**config.mk**
```make
export PLATFORM = asap7
export DESIGN_NAME = pipe_stage_reg
export DESIGN_NICKNAME = d
export VERILOG_FILES = /design/src/rtl/pipe_pkg.sv /design/src/rtl/pipe_stage_reg_sat_counter.sv /design/src/rtl/pipe_stage_reg.sv
export SDC_FILE = /design/constraint.sdc
export NUM_CORES = 1
export LEC_CHECK = 0
export ABC_AREA = 1
export BUFFER_PORTS_ARGS = -buffer_cell BUFx2_ASAP7_75t_R
export CELL_PAD_IN_SITES_DETAIL_PLACEMENT = 0
export CELL_PAD_IN_SITES_GLOBAL_PLACEMENT = 2
export CORE_ASPECT_RATIO = 1.4
export CORE_MARGIN = 1.5
export CORE_UTILIZATION = 35
export CORNER = WC
export DETAILED_ROUTE_END_ITERATION = 16
export PLACE_DENSITY_LB_ADDON = 0.1
export SYNTH_ARGS = -nofsm -noshare
export SYNTH_HDL_FRONTEND = slang
export SYNTH_SLANG_ARGS = --single-unit
```
**constraint.sdc**
```tcl
# times in ps, capacitances in fF
create_clock -name clk -period 370 [get_ports clk]
set_input_delay 55.5 -clock clk [delete_from_list [all_inputs] [get_ports clk]]
set_output_delay 55.5 -clock clk [all_outputs]
set_load 1 [all_outputs]
```
**src/rtl/pipe_pkg.sv**
```systemverilog
// Shared types and constants for the generic pipeline-stage register.
// The EX/MEM data layout is {pc, zero, alu_result, write_data, write_reg}, LSB first from write_reg.
package pipe_pkg;

    localparam int unsigned PIPE_CTRL_W = 5;
    localparam int unsigned PIPE_DATA_W = 102;

    typedef enum logic [1:0] {
        EMPTY = 2'd0,
        ONE   = 2'd1,
        FULL  = 2'd2
    } skid_state_t;

    localparam int unsigned EXMEM_WREG_LSB  = 0;
    localparam int unsigned EXMEM_WREG_W    = 5;
    localparam int unsigned EXMEM_WDATA_LSB = 5;
    localparam int unsigned EXMEM_WDATA_W   = 32;
    localparam int unsigned EXMEM_ALU_LSB   = 37;
    localparam int unsigned EXMEM_ALU_W     = 32;
    localparam int unsigned EXMEM_ZERO_BIT  = 69;
    localparam int unsigned EXMEM_PC_LSB    = 70;
    localparam int unsigned EXMEM_PC_W      = 32;

    function automatic logic [PIPE_DATA_W-1:0] exmem_pack(
        input logic [31:0] pc,
        input logic        zero,
        input logic [31:0] alu_result,
        input logic [31:0] write_data,
        input logic [4:0]  write_reg
    );
        return {pc, zero, alu_result, write_data, write_reg};
    endfunction

    function automatic logic [1:0] skid_occupancy(input skid_state_t s);
        case (s)
            EMPTY:   return 2'd0;
            ONE:     return 2'd1;
            FULL:    return 2'd2;
            default: return 2'd0;
        endcase
    endfunction

endpackage

```
**src/rtl/pipe_stage_reg_sat_counter.sv**
```systemverilog
// Saturating up-counter: counts cycles with inc high and sticks at all-ones.
module sat_counter
    import pipe_pkg::*;
#(
    parameter int unsigned W = 16
) (
    input  logic         clk,
    input  logic         rst_n,
    input  logic         inc,
    output logic [W-1:0] count
);

    always_ff @(posedge clk or negedge rst_n) begin
        if (!rst_n) begin
            count <= '0;
        end else if (inc && (count != '1)) begin
            count <= count + W'(1);
        end
    end

endmodule

```
**src/rtl/pipe_stage_reg.sv**
```systemverilog
// Parametrised pipeline-stage register with valid/ready handshake, flush,
// bubble-safe control and an optional 2-entry skid buffer.
module pipe_stage_reg
    import pipe_pkg::*;
#(
    parameter int unsigned CTRL_W = PIPE_CTRL_W,
    parameter int unsigned DATA_W = PIPE_DATA_W,
    parameter int unsigned SKID   = 1,
    parameter int unsigned CNT_W  = 16
) (
    input  logic              clk,
    input  logic              rst_n,
    input  logic              flush,
    input  logic              in_valid,
    output logic              in_ready,
    input  logic [CTRL_W-1:0] in_ctrl,
    input  logic [DATA_W-1:0] in_data,
    output logic              out_valid,
    input  logic              out_ready,
    output logic [CTRL_W-1:0] out_ctrl,
    output logic [DATA_W-1:0] out_data,
    output logic [1:0]        occupancy,
    output logic [CNT_W-1:0]  stall_cnt
);

    logic in_fire;
    logic out_fire;

    assign in_fire  = in_valid && in_ready;
    assign out_fire = out_valid && out_ready;

    if (SKID != 0) begin : g_skid
        skid_state_t       state_q, state_d;
        logic              valid_q, ready_q;
        logic [1:0]        occ_q;
        logic [CTRL_W-1:0] head_ctrl_q, head_ctrl_d;
        logic [DATA_W-1:0] head_data_q, head_data_d;
        logic [CTRL_W-1:0] skid_ctrl_q, skid_ctrl_d;
        logic [DATA_W-1:0] skid_data_q, skid_data_d;

        // Status outputs are registered from the next state so none of them decode state_q.
        always_ff @(posedge clk or negedge rst_n) begin
            if (!rst_n) begin
                state_q <= EMPTY;
                valid_q <= 1'b0;
                ready_q <= 1'b1;
                occ_q   <= 2'd0;
            end else begin
                state_q <= state_d;
                valid_q <= (state_d != EMPTY);
                ready_q <= (state_d != FULL);
                occ_q   <= skid_occupancy(state_d);
            end
        end

        always_comb begin
            state_d = state_q;
            if (flush) begin
                state_d = EMPTY;
            end else begin
                case (state_q)
                    EMPTY: begin
                        if (in_fire) state_d = ONE;
                    end
                    ONE: begin
                        if (in_fire && !out_fire)      state_d = FULL;
                        else if (!in_fire && out_fire) state_d = EMPTY;
                    end
                    FULL: begin
                        if (out_fire) state_d = ONE;
                    end
                    default: state_d = EMPTY;
                endcase
            end
        end

        always_comb begin
            head_ctrl_d = head_ctrl_q;
            head_data_d = head_data_q;
            skid_ctrl_d = skid_ctrl_q;
            skid_data_d = skid_data_q;
            if (!flush) begin
                case (state_q)
                    EMPTY: begin
                        if (in_fire) begin
                            head_ctrl_d = in_ctrl;
                            head_data_d = in_data;
                        end
                    end
                    ONE: begin
                        if (in_fire && out_fire) begin
                            head_ctrl_d = in_ctrl;
                            head_data_d = in_data;
                        end else if (in_fire) begin
                            skid_ctrl_d = in_ctrl;
                            skid_data_d = in_data;
                        end
                    end
                    FULL: begin
                        if (out_fire) begin
                            head_ctrl_d = skid_ctrl_q;
                            head_data_d = skid_data_q;
                        end
                    end
                    default: ;
                endcase
            end
        end

        // Head control is stored pre-masked, so out_ctrl needs no gate after the flop.
        always_ff @(posedge clk or negedge rst_n) begin
            if (!rst_n) begin
                head_ctrl_q <= '0;
                head_data_q <= '0;
                skid_ctrl_q <= '0;
                skid_data_q <= '0;
            end else begin
                head_ctrl_q <= (state_d != EMPTY) ? head_ctrl_d : '0;
                head_data_q <= head_data_d;
                skid_ctrl_q <= skid_ctrl_d;
                skid_data_q <= skid_data_d;
            end
        end

        assign in_ready  = ready_q;
        assign out_valid = valid_q;
        assign out_ctrl  = head_ctrl_q;
        assign out_data  = head_data_q;
        assign occupancy = occ_q;
    end else begin : g_single
        logic              valid_q;
        logic [CTRL_W-1:0] ctrl_q;
        logic [DATA_W-1:0] data_q;

        always_ff @(posedge clk or negedge rst_n) begin
            if (!rst_n) begin
                valid_q <= 1'b0;
                ctrl_q  <= '0;
                data_q  <= '0;
            end else if (flush) begin
                valid_q <= 1'b0;
                ctrl_q  <= '0;
            end else if (in_fire) begin
                valid_q <= 1'b1;
                ctrl_q  <= in_ctrl;
                data_q  <= in_data;
            end else if (out_fire) begin
                valid_q <= 1'b0;
                ctrl_q  <= '0;
            end
        end

        assign in_ready  = !valid_q || out_ready;
        assign out_valid = valid_q;
        assign out_ctrl  = ctrl_q;
        assign out_data  = data_q;
        assign occupancy = {1'b0, valid_q};
    end

    sat_counter #(
        .W(CNT_W)
    ) u_stall_cnt (
        .clk  (clk),
        .rst_n(rst_n),
        .inc  (out_valid && !out_ready),
        .count(stall_cnt)
    );

endmodule
```
==> summary.txt, run 1 <==
Cells and area
  • Layout cell share with drive strength beyond 1: 0.446
  • # diodes: 0
  • Finished Layout Cells: 2150
  • Fin nets: 2063
  • Fill count: 2715
  • Layout area overhead: 38.8%

Critical path
  • Most common cell on crit path: BUFx6f
  • Reg2Reg Depth: 7
  • R2R Path Start: occupancy[0]
  • CP Cell Sequence: BUFx6f -> OR3x1 -> NOR2x2 -> BUFx6f -> BUFx6f -> NAND2x1 -> OAI21x1
  • CP peak stage delay: 92 ps
  • CP Capture Type: flip-flop
  • CP Max Fanout: 9
  • Startpoint types: flip-flop
  • R2R Path End: g_skid.skid_ctrl_q[2]
  • Crit path required time: 450 ps
  • Top delay family on crit path: buffers and inverters
  • Setup CP Type: reg -> reg
  • CP Buf/Inv Count: 3
  • Reg-to-reg slack, setup: -25 ps
  • Worst Path Arrival: 475 ps
  • CP max stage cell: DFFASRHQNx1

Placement
  • Cell Count Post-Placement: 1894
  • Port bufs: 238
  • DP Wirelength: 3000 µm
  • Pre-CTS WS: -30.6 ps
  • RD Place Congestion: 0.546

Power
  • Pwr/cell area: 9310 nW/µm²
  • Static leakage: 2.66 µW
  • Final Power: 2280 µW
  • Worst VDD drop: 3160 µV

STA
  • PnR worst setup slack: -24.5 ps
  • Slew @ Worst Pin: 119 ps
  • Max_slew headroom: 0.629
  • Final period util: 1.07
  • Worst hold margin: 4.49 ps
  • Final hold violation count: 0
  • RSZ-0062 raised after global routing: true
  • Slew Viols, Final: 0
  • Count of final setup violators: 223
  • Fin Clk Skew: 9.48 ps
  • Fmax: 2.53 GHz
  • Period minus WS final: 395 ps
  • Total negative slack: -3141 ps

Floorplan
  • Die W: 22.0 µm
  • DIE AREA: 649 µm²
  • Core ar.: 496 µm²
  • Initial Utilization: 0.355
  • I/O pins: 239
  • Cell Rows: 97
  • Die Ht: 29.6 µm

Synth
  • Avg Inst Size Synth: 0.148 µm²
  • Cells after synthesis: 1190
  • Dominant cells by area after synthesis: DFFASRHQNx1 50%, NAND2x1 16%, OA21x2 12%, OAI21x1 8.0%, INVx1 3.4%
  • Post-synth top area cell: DFFASRHQNx1
  • Post-synthesis cell area: 176 µm²
  • Seq/Total Area, Yosys: 0.503
  • Predominant post-synthesis flop cell: DFFASRHQNx1
  • Synth Warn #: 1
  • Register bit count reported by yosys: 234
  • Top cell type's share of synthesized area: 0.503
  • Synth unique cells: 30
  • Ys async rst share: 1.00

CTS
  • CTS max path bufs: 3
  • Clock Latency Late Sink: 117 ps
  • Clock sink count: 234
  • Clk root buf: BUFx8
  • CTS tree: done
  • H-tree depth: 1
  • Clk pin slew, worst setup/hold paths: 22 ps
  • CTS buffer count: 15

Drt
  • Final ANT Viol Nets: 0
  • Initial DRT Pass Iterations: 4
  • Wire length per cell: 1.91 µm
  • M3 wire len: 1970 µm
  • Routed WL: 4110 µm
  • # DRC: 0
  • M4 Wirelength: 300 µm
  • Routed vias: 12700
  • DRT M2 WL: 1700 µm
  • Initial drt markers: 138
  • DR vias/cell: 5.90

Flow run
  • MaxCap Viol Count: 0

Hold path
  • Hold/Removal Path Class: in -> reg
  • Worst Hold Launch: in_data[15]
  • Worst Hold End: g_skid.skid_data_q[15]
  • Worst Hold Depth: 4

Run status
  • Status: complete, but fails checks
  • Failing checks: setup timing

Global route
  • Grt ovf: 0
  • Gr usage total: 0.0755
  • Global-route wire length before repair: 6400 µm
  • Largest net degree at the start of global routing: 58
  • Vias in the first global route: 11800
power by group:
| group | internal (µW) | switching, µW |
|---|---|---|
| combinational | 412 | 358 |
| clock | 232 | 200 |
| sequential | 938 | 134 |
per-layer routing:
| layer | track usage | share of wire | vias up |
|---|---|---|---|
| M1 | - | - | 5015 |
| M2 | 0.182 | 0.41 | 7088 |
| M3 | 0.151 | 0.48 | 474 |
| M4 | 0.0192 | 0.073 | 116 |
| M5 | 0.0164 | 0.032 | 0 |
| M6 | 0 | 0 | 0 |
| M7 | 0 | 0 | - |
cell usage after synthesis (2+ instances only):
| master | n |
|---|---|
| NAND2x1 | 324 |
| XOR2x2 | 7 |
| NOR3x1 | 5 |
| NAND2x2 | 7 |
| NOR2x2 | 5 |
| NAND3x1 | 10 |
| NOR2x1 | 25 |
| OR3x1 | 2 |
| BUFx6f | 5 |
| AO21x1 | 6 |
| DFFASRHQNx1 | 234 |
| AND3x1 | 2 |
| BUFx3 | 26 |
| BUFx2 | 29 |
| BUFx12f | 2 |
| AND2x2 | 3 |
| OAI21x1 | 121 |
| BUFx4f | 5 |
| BUFx5 | 3 |
| INVx2 | 3 |
| INVx1 | 138 |
| AOI21x1 | 12 |
| OA21x2 | 209 |
what timing repair did:
item                                    in CTS  in global routing
setup buffers                               10                  2
cloned                                       7                  2
hold buffers                               211                  2
endpoints found under the setup margin     228                239
pin swaps                                    4                  6
endpoints found under the hold margin      167                  2
per-stage QoR:
step           utilization  cell area (µm²)
5_1_grt              0.493              245
6_report             0.493              245
3_5_place_dp         0.434              215
2_1_floorplan            -              187
3_3_place_gp         0.434              215
4_1_cts              0.488              242
layout make-up:
| type | instances | area, µm² | area share |
|---|---|---|---|
| Sequential cell | 234 | 88.7 | 0.363 |
| Clock inverter | 1 | 0.102 | 0.000417 |
| Clock buffer | 21 | 5.28 | 0.0216 |
| Multi-Input combinational cell | 743 | 76.4 | 0.312 |
| Tie cell | 234 | 10.2 | 0.0418 |
| Inverter | 142 | 6.39 | 0.0261 |
| Tap cell | 194 | 5.66 | 0.0231 |
| Timing Repair Buffer | 581 | 51.9 | 0.212 |
logic make-up (layout without fill, tap and decap cells):
group | Yosys count | in the layout | share of synthesized area
AO/OA/AOI/OAI | 349 | 349 | 0.213
flip-flops | 234 | 234 | 0.503
XOR/XNOR | 7 | 7 | 0.00637
buffers and inverters | 212 | 745 | 0.0730
AND/OR/NAND/NOR | 387 | 387 | 0.205
other | 1 | 234 | 0.000248
layout by cell type (no fill, tap or decap), types with 3 or more instances in the layout:
cell type / instances
BUFx16f: 12
AOI21x1: 12
BUFx8: 7
BUFx3: 19
BUFx6f: 37
NOR2x1: 25
XOR2x2: 7
INVx1: 133
BUFx2: 484
NOR3x1: 4
DFFASRHQNx1: 234
NAND3x2: 3
TIEHIx1: 234
AND2x2: 3
INVx2: 7
NAND3x1: 8
NAND2x2: 30
BUFx4: 4
BUFx4f: 3
AO21x1: 6
NOR2x2: 5
BUFx12f: 32
OA21x2: 209
NAND2x1: 301
OAI21x1: 121
how the worst max path moves through the flow:
stage	startpoint	to	slack [ps]	depth (start not counted)
finish	occupancy[0]	g_skid.skid_ctrl_q[2]	-25	7
global route	occupancy[1]	g_skid.skid_ctrl_q[2]	-35	7
CTS	out_valid	g_skid.skid_data_q[74]	-23	7
detailed placement	occupancy[1]	out_data[60]	-31	7
global placement	occupancy[1]	out_data[31]	-28	7
floorplan	out_valid	g_skid.skid_ctrl_q[0]	-14	7
registers in the layout, summed over array words and instances (netlist names):
register	flops
u_stall_cnt.count	16
out_ctrl	5
in_ready	1
occupancy	2
out_data	102
g_skid.skid_data_q	102
g_skid.skid_ctrl_q	5
out_valid	1
worst min-delay path: stages:
cell     delay (ps)
BUFx2            23
BUFx2            31
NAND2x1          20
OAI21x1          12
(Power assumes the default switching activity.)
==> run 2: changes to the inputs <==
--- a/config.mk
+++ b/config.mk
@@ -9,7 +9,6 @@
 export BUFFER_PORTS_ARGS = -buffer_cell BUFx2_ASAP7_75t_R
 export CELL_PAD_IN_SITES_DETAIL_PLACEMENT = 0
 export CELL_PAD_IN_SITES_GLOBAL_PLACEMENT = 2
-export CORE_ASPECT_RATIO = 1.4
 export CORE_MARGIN = 1.5
 export CORE_UTILIZATION = 35
 export CORNER = WC
==> run 2 against run 1 <==
The run still ends with setup timing unresolved. Worst hold slack better by 1.4 ps. Clock skew rose by 1.0 ps. Final area rose by 0.80%. Combinational power barely moved. Critical path depth unchanged. Clock power is 15% higher. First-iteration DRC count grew 33%. Cell count shrank 0.88%. Sequential power barely moved. Total power rose by 2.8%. Critical path type unchanged. Largest power group unchanged.
==> summary.txt, run 2 (same netlist as run 1, synthesis figures left out) <==
STA
  • Fmax: 2.47 GHz
  • Period minus WS final: 405 ps
  • Count of final setup violators: 226
  • Final period util: 1.09
  • PnR worst setup slack: -35.1 ps
  • Fin Clk Skew: 10.5 ps
  • RSZ-0062 raised after global routing: true
  • Total negative slack: -4434 ps
  • Worst hold margin: 5.87 ps
  • Max_slew headroom: 0.420
  • Slew @ Worst Pin: 186 ps
  • Slew Viols, Final: 0
  • Final hold violation count: 0

CTS
  • CTS max path bufs: 3
  • Clock Latency Late Sink: 122 ps
  • H-tree depth: 1
  • Clock sink count: 234
  • CTS buffer count: 16
  • Clk pin slew, worst setup/hold paths: 21 ps
  • Clk root buf: BUFx8
  • CTS tree: done

Drt
  • Final ANT Viol Nets: 0
  • DR vias/cell: 6.04
  • Wire length per cell: 1.97 µm
  • Initial DRT Pass Iterations: 4
  • # DRC: 0
  • Routed vias: 12900
  • Initial drt markers: 183
  • Routed WL: 4190 µm

Cells and area
  • Layout cell share with drive strength beyond 1: 0.461
  • Most common cell after layout, fill and taps aside: BUFx2
  • Most frequent cells in the layout: 490 x BUFx2, 275 x NAND2x1, 234 x DFFASRHQNx1, 234 x TIEHIx1, 209 x OA21x2
  • # diodes: 0
  • Layout area overhead: 39.9%
  • Fin nets: 2071

Power
  • Pwr/cell area: 9490 nW/µm²
  • Final Power: 2340 µW
  • Worst VDD drop: 4320 µV
  • Static leakage: 2.71 µW

Floorplan
  • I/O pins: 239
  • Core ar.: 496 µm²
  • Cell Rows: 82
  • Die Ht: 25.4 µm
  • Die W: 25.4 µm
  • Initial Utilization: 0.355
  • DIE AREA: 647 µm²

Global route
  • M2 global-route usage: 0.179
  • Grt ovf: 0
  • Gr usage total: 0.0777
  • Vias in the first global route: 12300
  • GRT Max-Usage Layer: M2
  • Largest net degree at the start of global routing: 64
  • M4 Use GR: 0.0188
  • Global-route wire length before repair: 6540 µm
  • M3 Use GR: 0.161

Run status
  • Failing checks: setup timing
  • Status: complete, but fails checks

Critical path
  • CP max stage cell: DFFASRHQNx1
  • CP Capture Type: flip-flop
  • Setup CP Type: reg -> reg
  • CP Cell Sequence: BUFx3 -> AOI21x1 -> NOR3x2 -> BUFx6f -> BUFx6f -> NAND2x1 -> OA21x2
  • Crit path required time: 456 ps
  • CP Max Fanout: 14
  • Most common cell on crit path: BUFx6f
  • Startpoint types: flip-flop
  • CP peak stage delay: 110 ps
  • Worst Path Arrival: 491 ps

Placement
  • DP Wirelength: 3000 µm
  • RD Place Congestion: 0.533
  • Port bufs: 238

Hold path
  • Hold/Removal Path Class: in -> reg

Flow run
  • MaxCap Viol Count: 0
## run 2: report_power, final
| group | switching [µW] | internal, µW |
|---|---|---|
| Clock | 212 | 284 |
| Sequential | 136 | 938 |
| Combinational | 360 | 408 |
| Total | 708 | 1630 |
## run 2: metal layers
| metal | routed length (µm) | part of all wire |
|---|---|---|
| M6 | 0 | 0 |
| M2 | 1700 | 0.41 |
| M7 | 0 | 0 |
| M3 | 2050 | 0.49 |
| M4 | 262 | 0.063 |
| M5 | 172 | 0.041 |
## run 2: worst paths after layout
| path | slack [ps] | cells past startpoint | from | end |
|---|---|---|---|---|
| max reg2reg | -35 | 7 | occupancy[1] | out_data[73] |
| min | 6 | 4 | flush | occupancy[1] |
| min in group asynchronous | 11 | 4 | rst_n | in_ready |
| max | -35 | 7 | occupancy[1] | out_data[73] |
| max in group asynchronous | 232 | 5 | rst_n | out_data[36] |
| min reg2reg | 80 | 1 | g_skid.skid_data_q[99] | g_skid.skid_data_q[99] |
## run 2: area by class of cell
cell class,count,area [µm²]
tie cells,234,10.2
clock buffers,25,6.43
repair buffers,588,52.2
inverters,142,6.37
fillers,2735,249
well taps,164,4.78
multi-input cells,743,77.7
flip-flops and latches,234,88.7
clock inverters,1,0.321
## run 2: critical path, delay by kind of cell, from the launching register on
kind	cells	cell delay, ps
buffers and inverters	3	131
DFF	1	110
AOI/OAI and AO/OA	2	66
and+or+nand+nor	2	54
## run 2: metrics by stage
step | worst slack [ps] | util | cells | area (µm²)
2_1_floorplan | -14.4 | - | 1423 | 187
3_3_place_gp | -23.0 | 0.431 | 1864 | 214
3_5_place_dp | -26.4 | 0.431 | 1864 | 214
4_1_cts | -27.8 | 0.492 | 2127 | 244
5_1_grt | -44.5 | 0.497 | 2131 | 247
6_report | -35.1 | 0.497 | 2131 | 247
## run 2: what timing repair did
action,CTS,global route
setup endpoints to repair,229,243
setup buffers,14,0
hold endpoints to repair,173,1
gates cloned,5,4
pin swaps,4,18
hold buffers,218,1
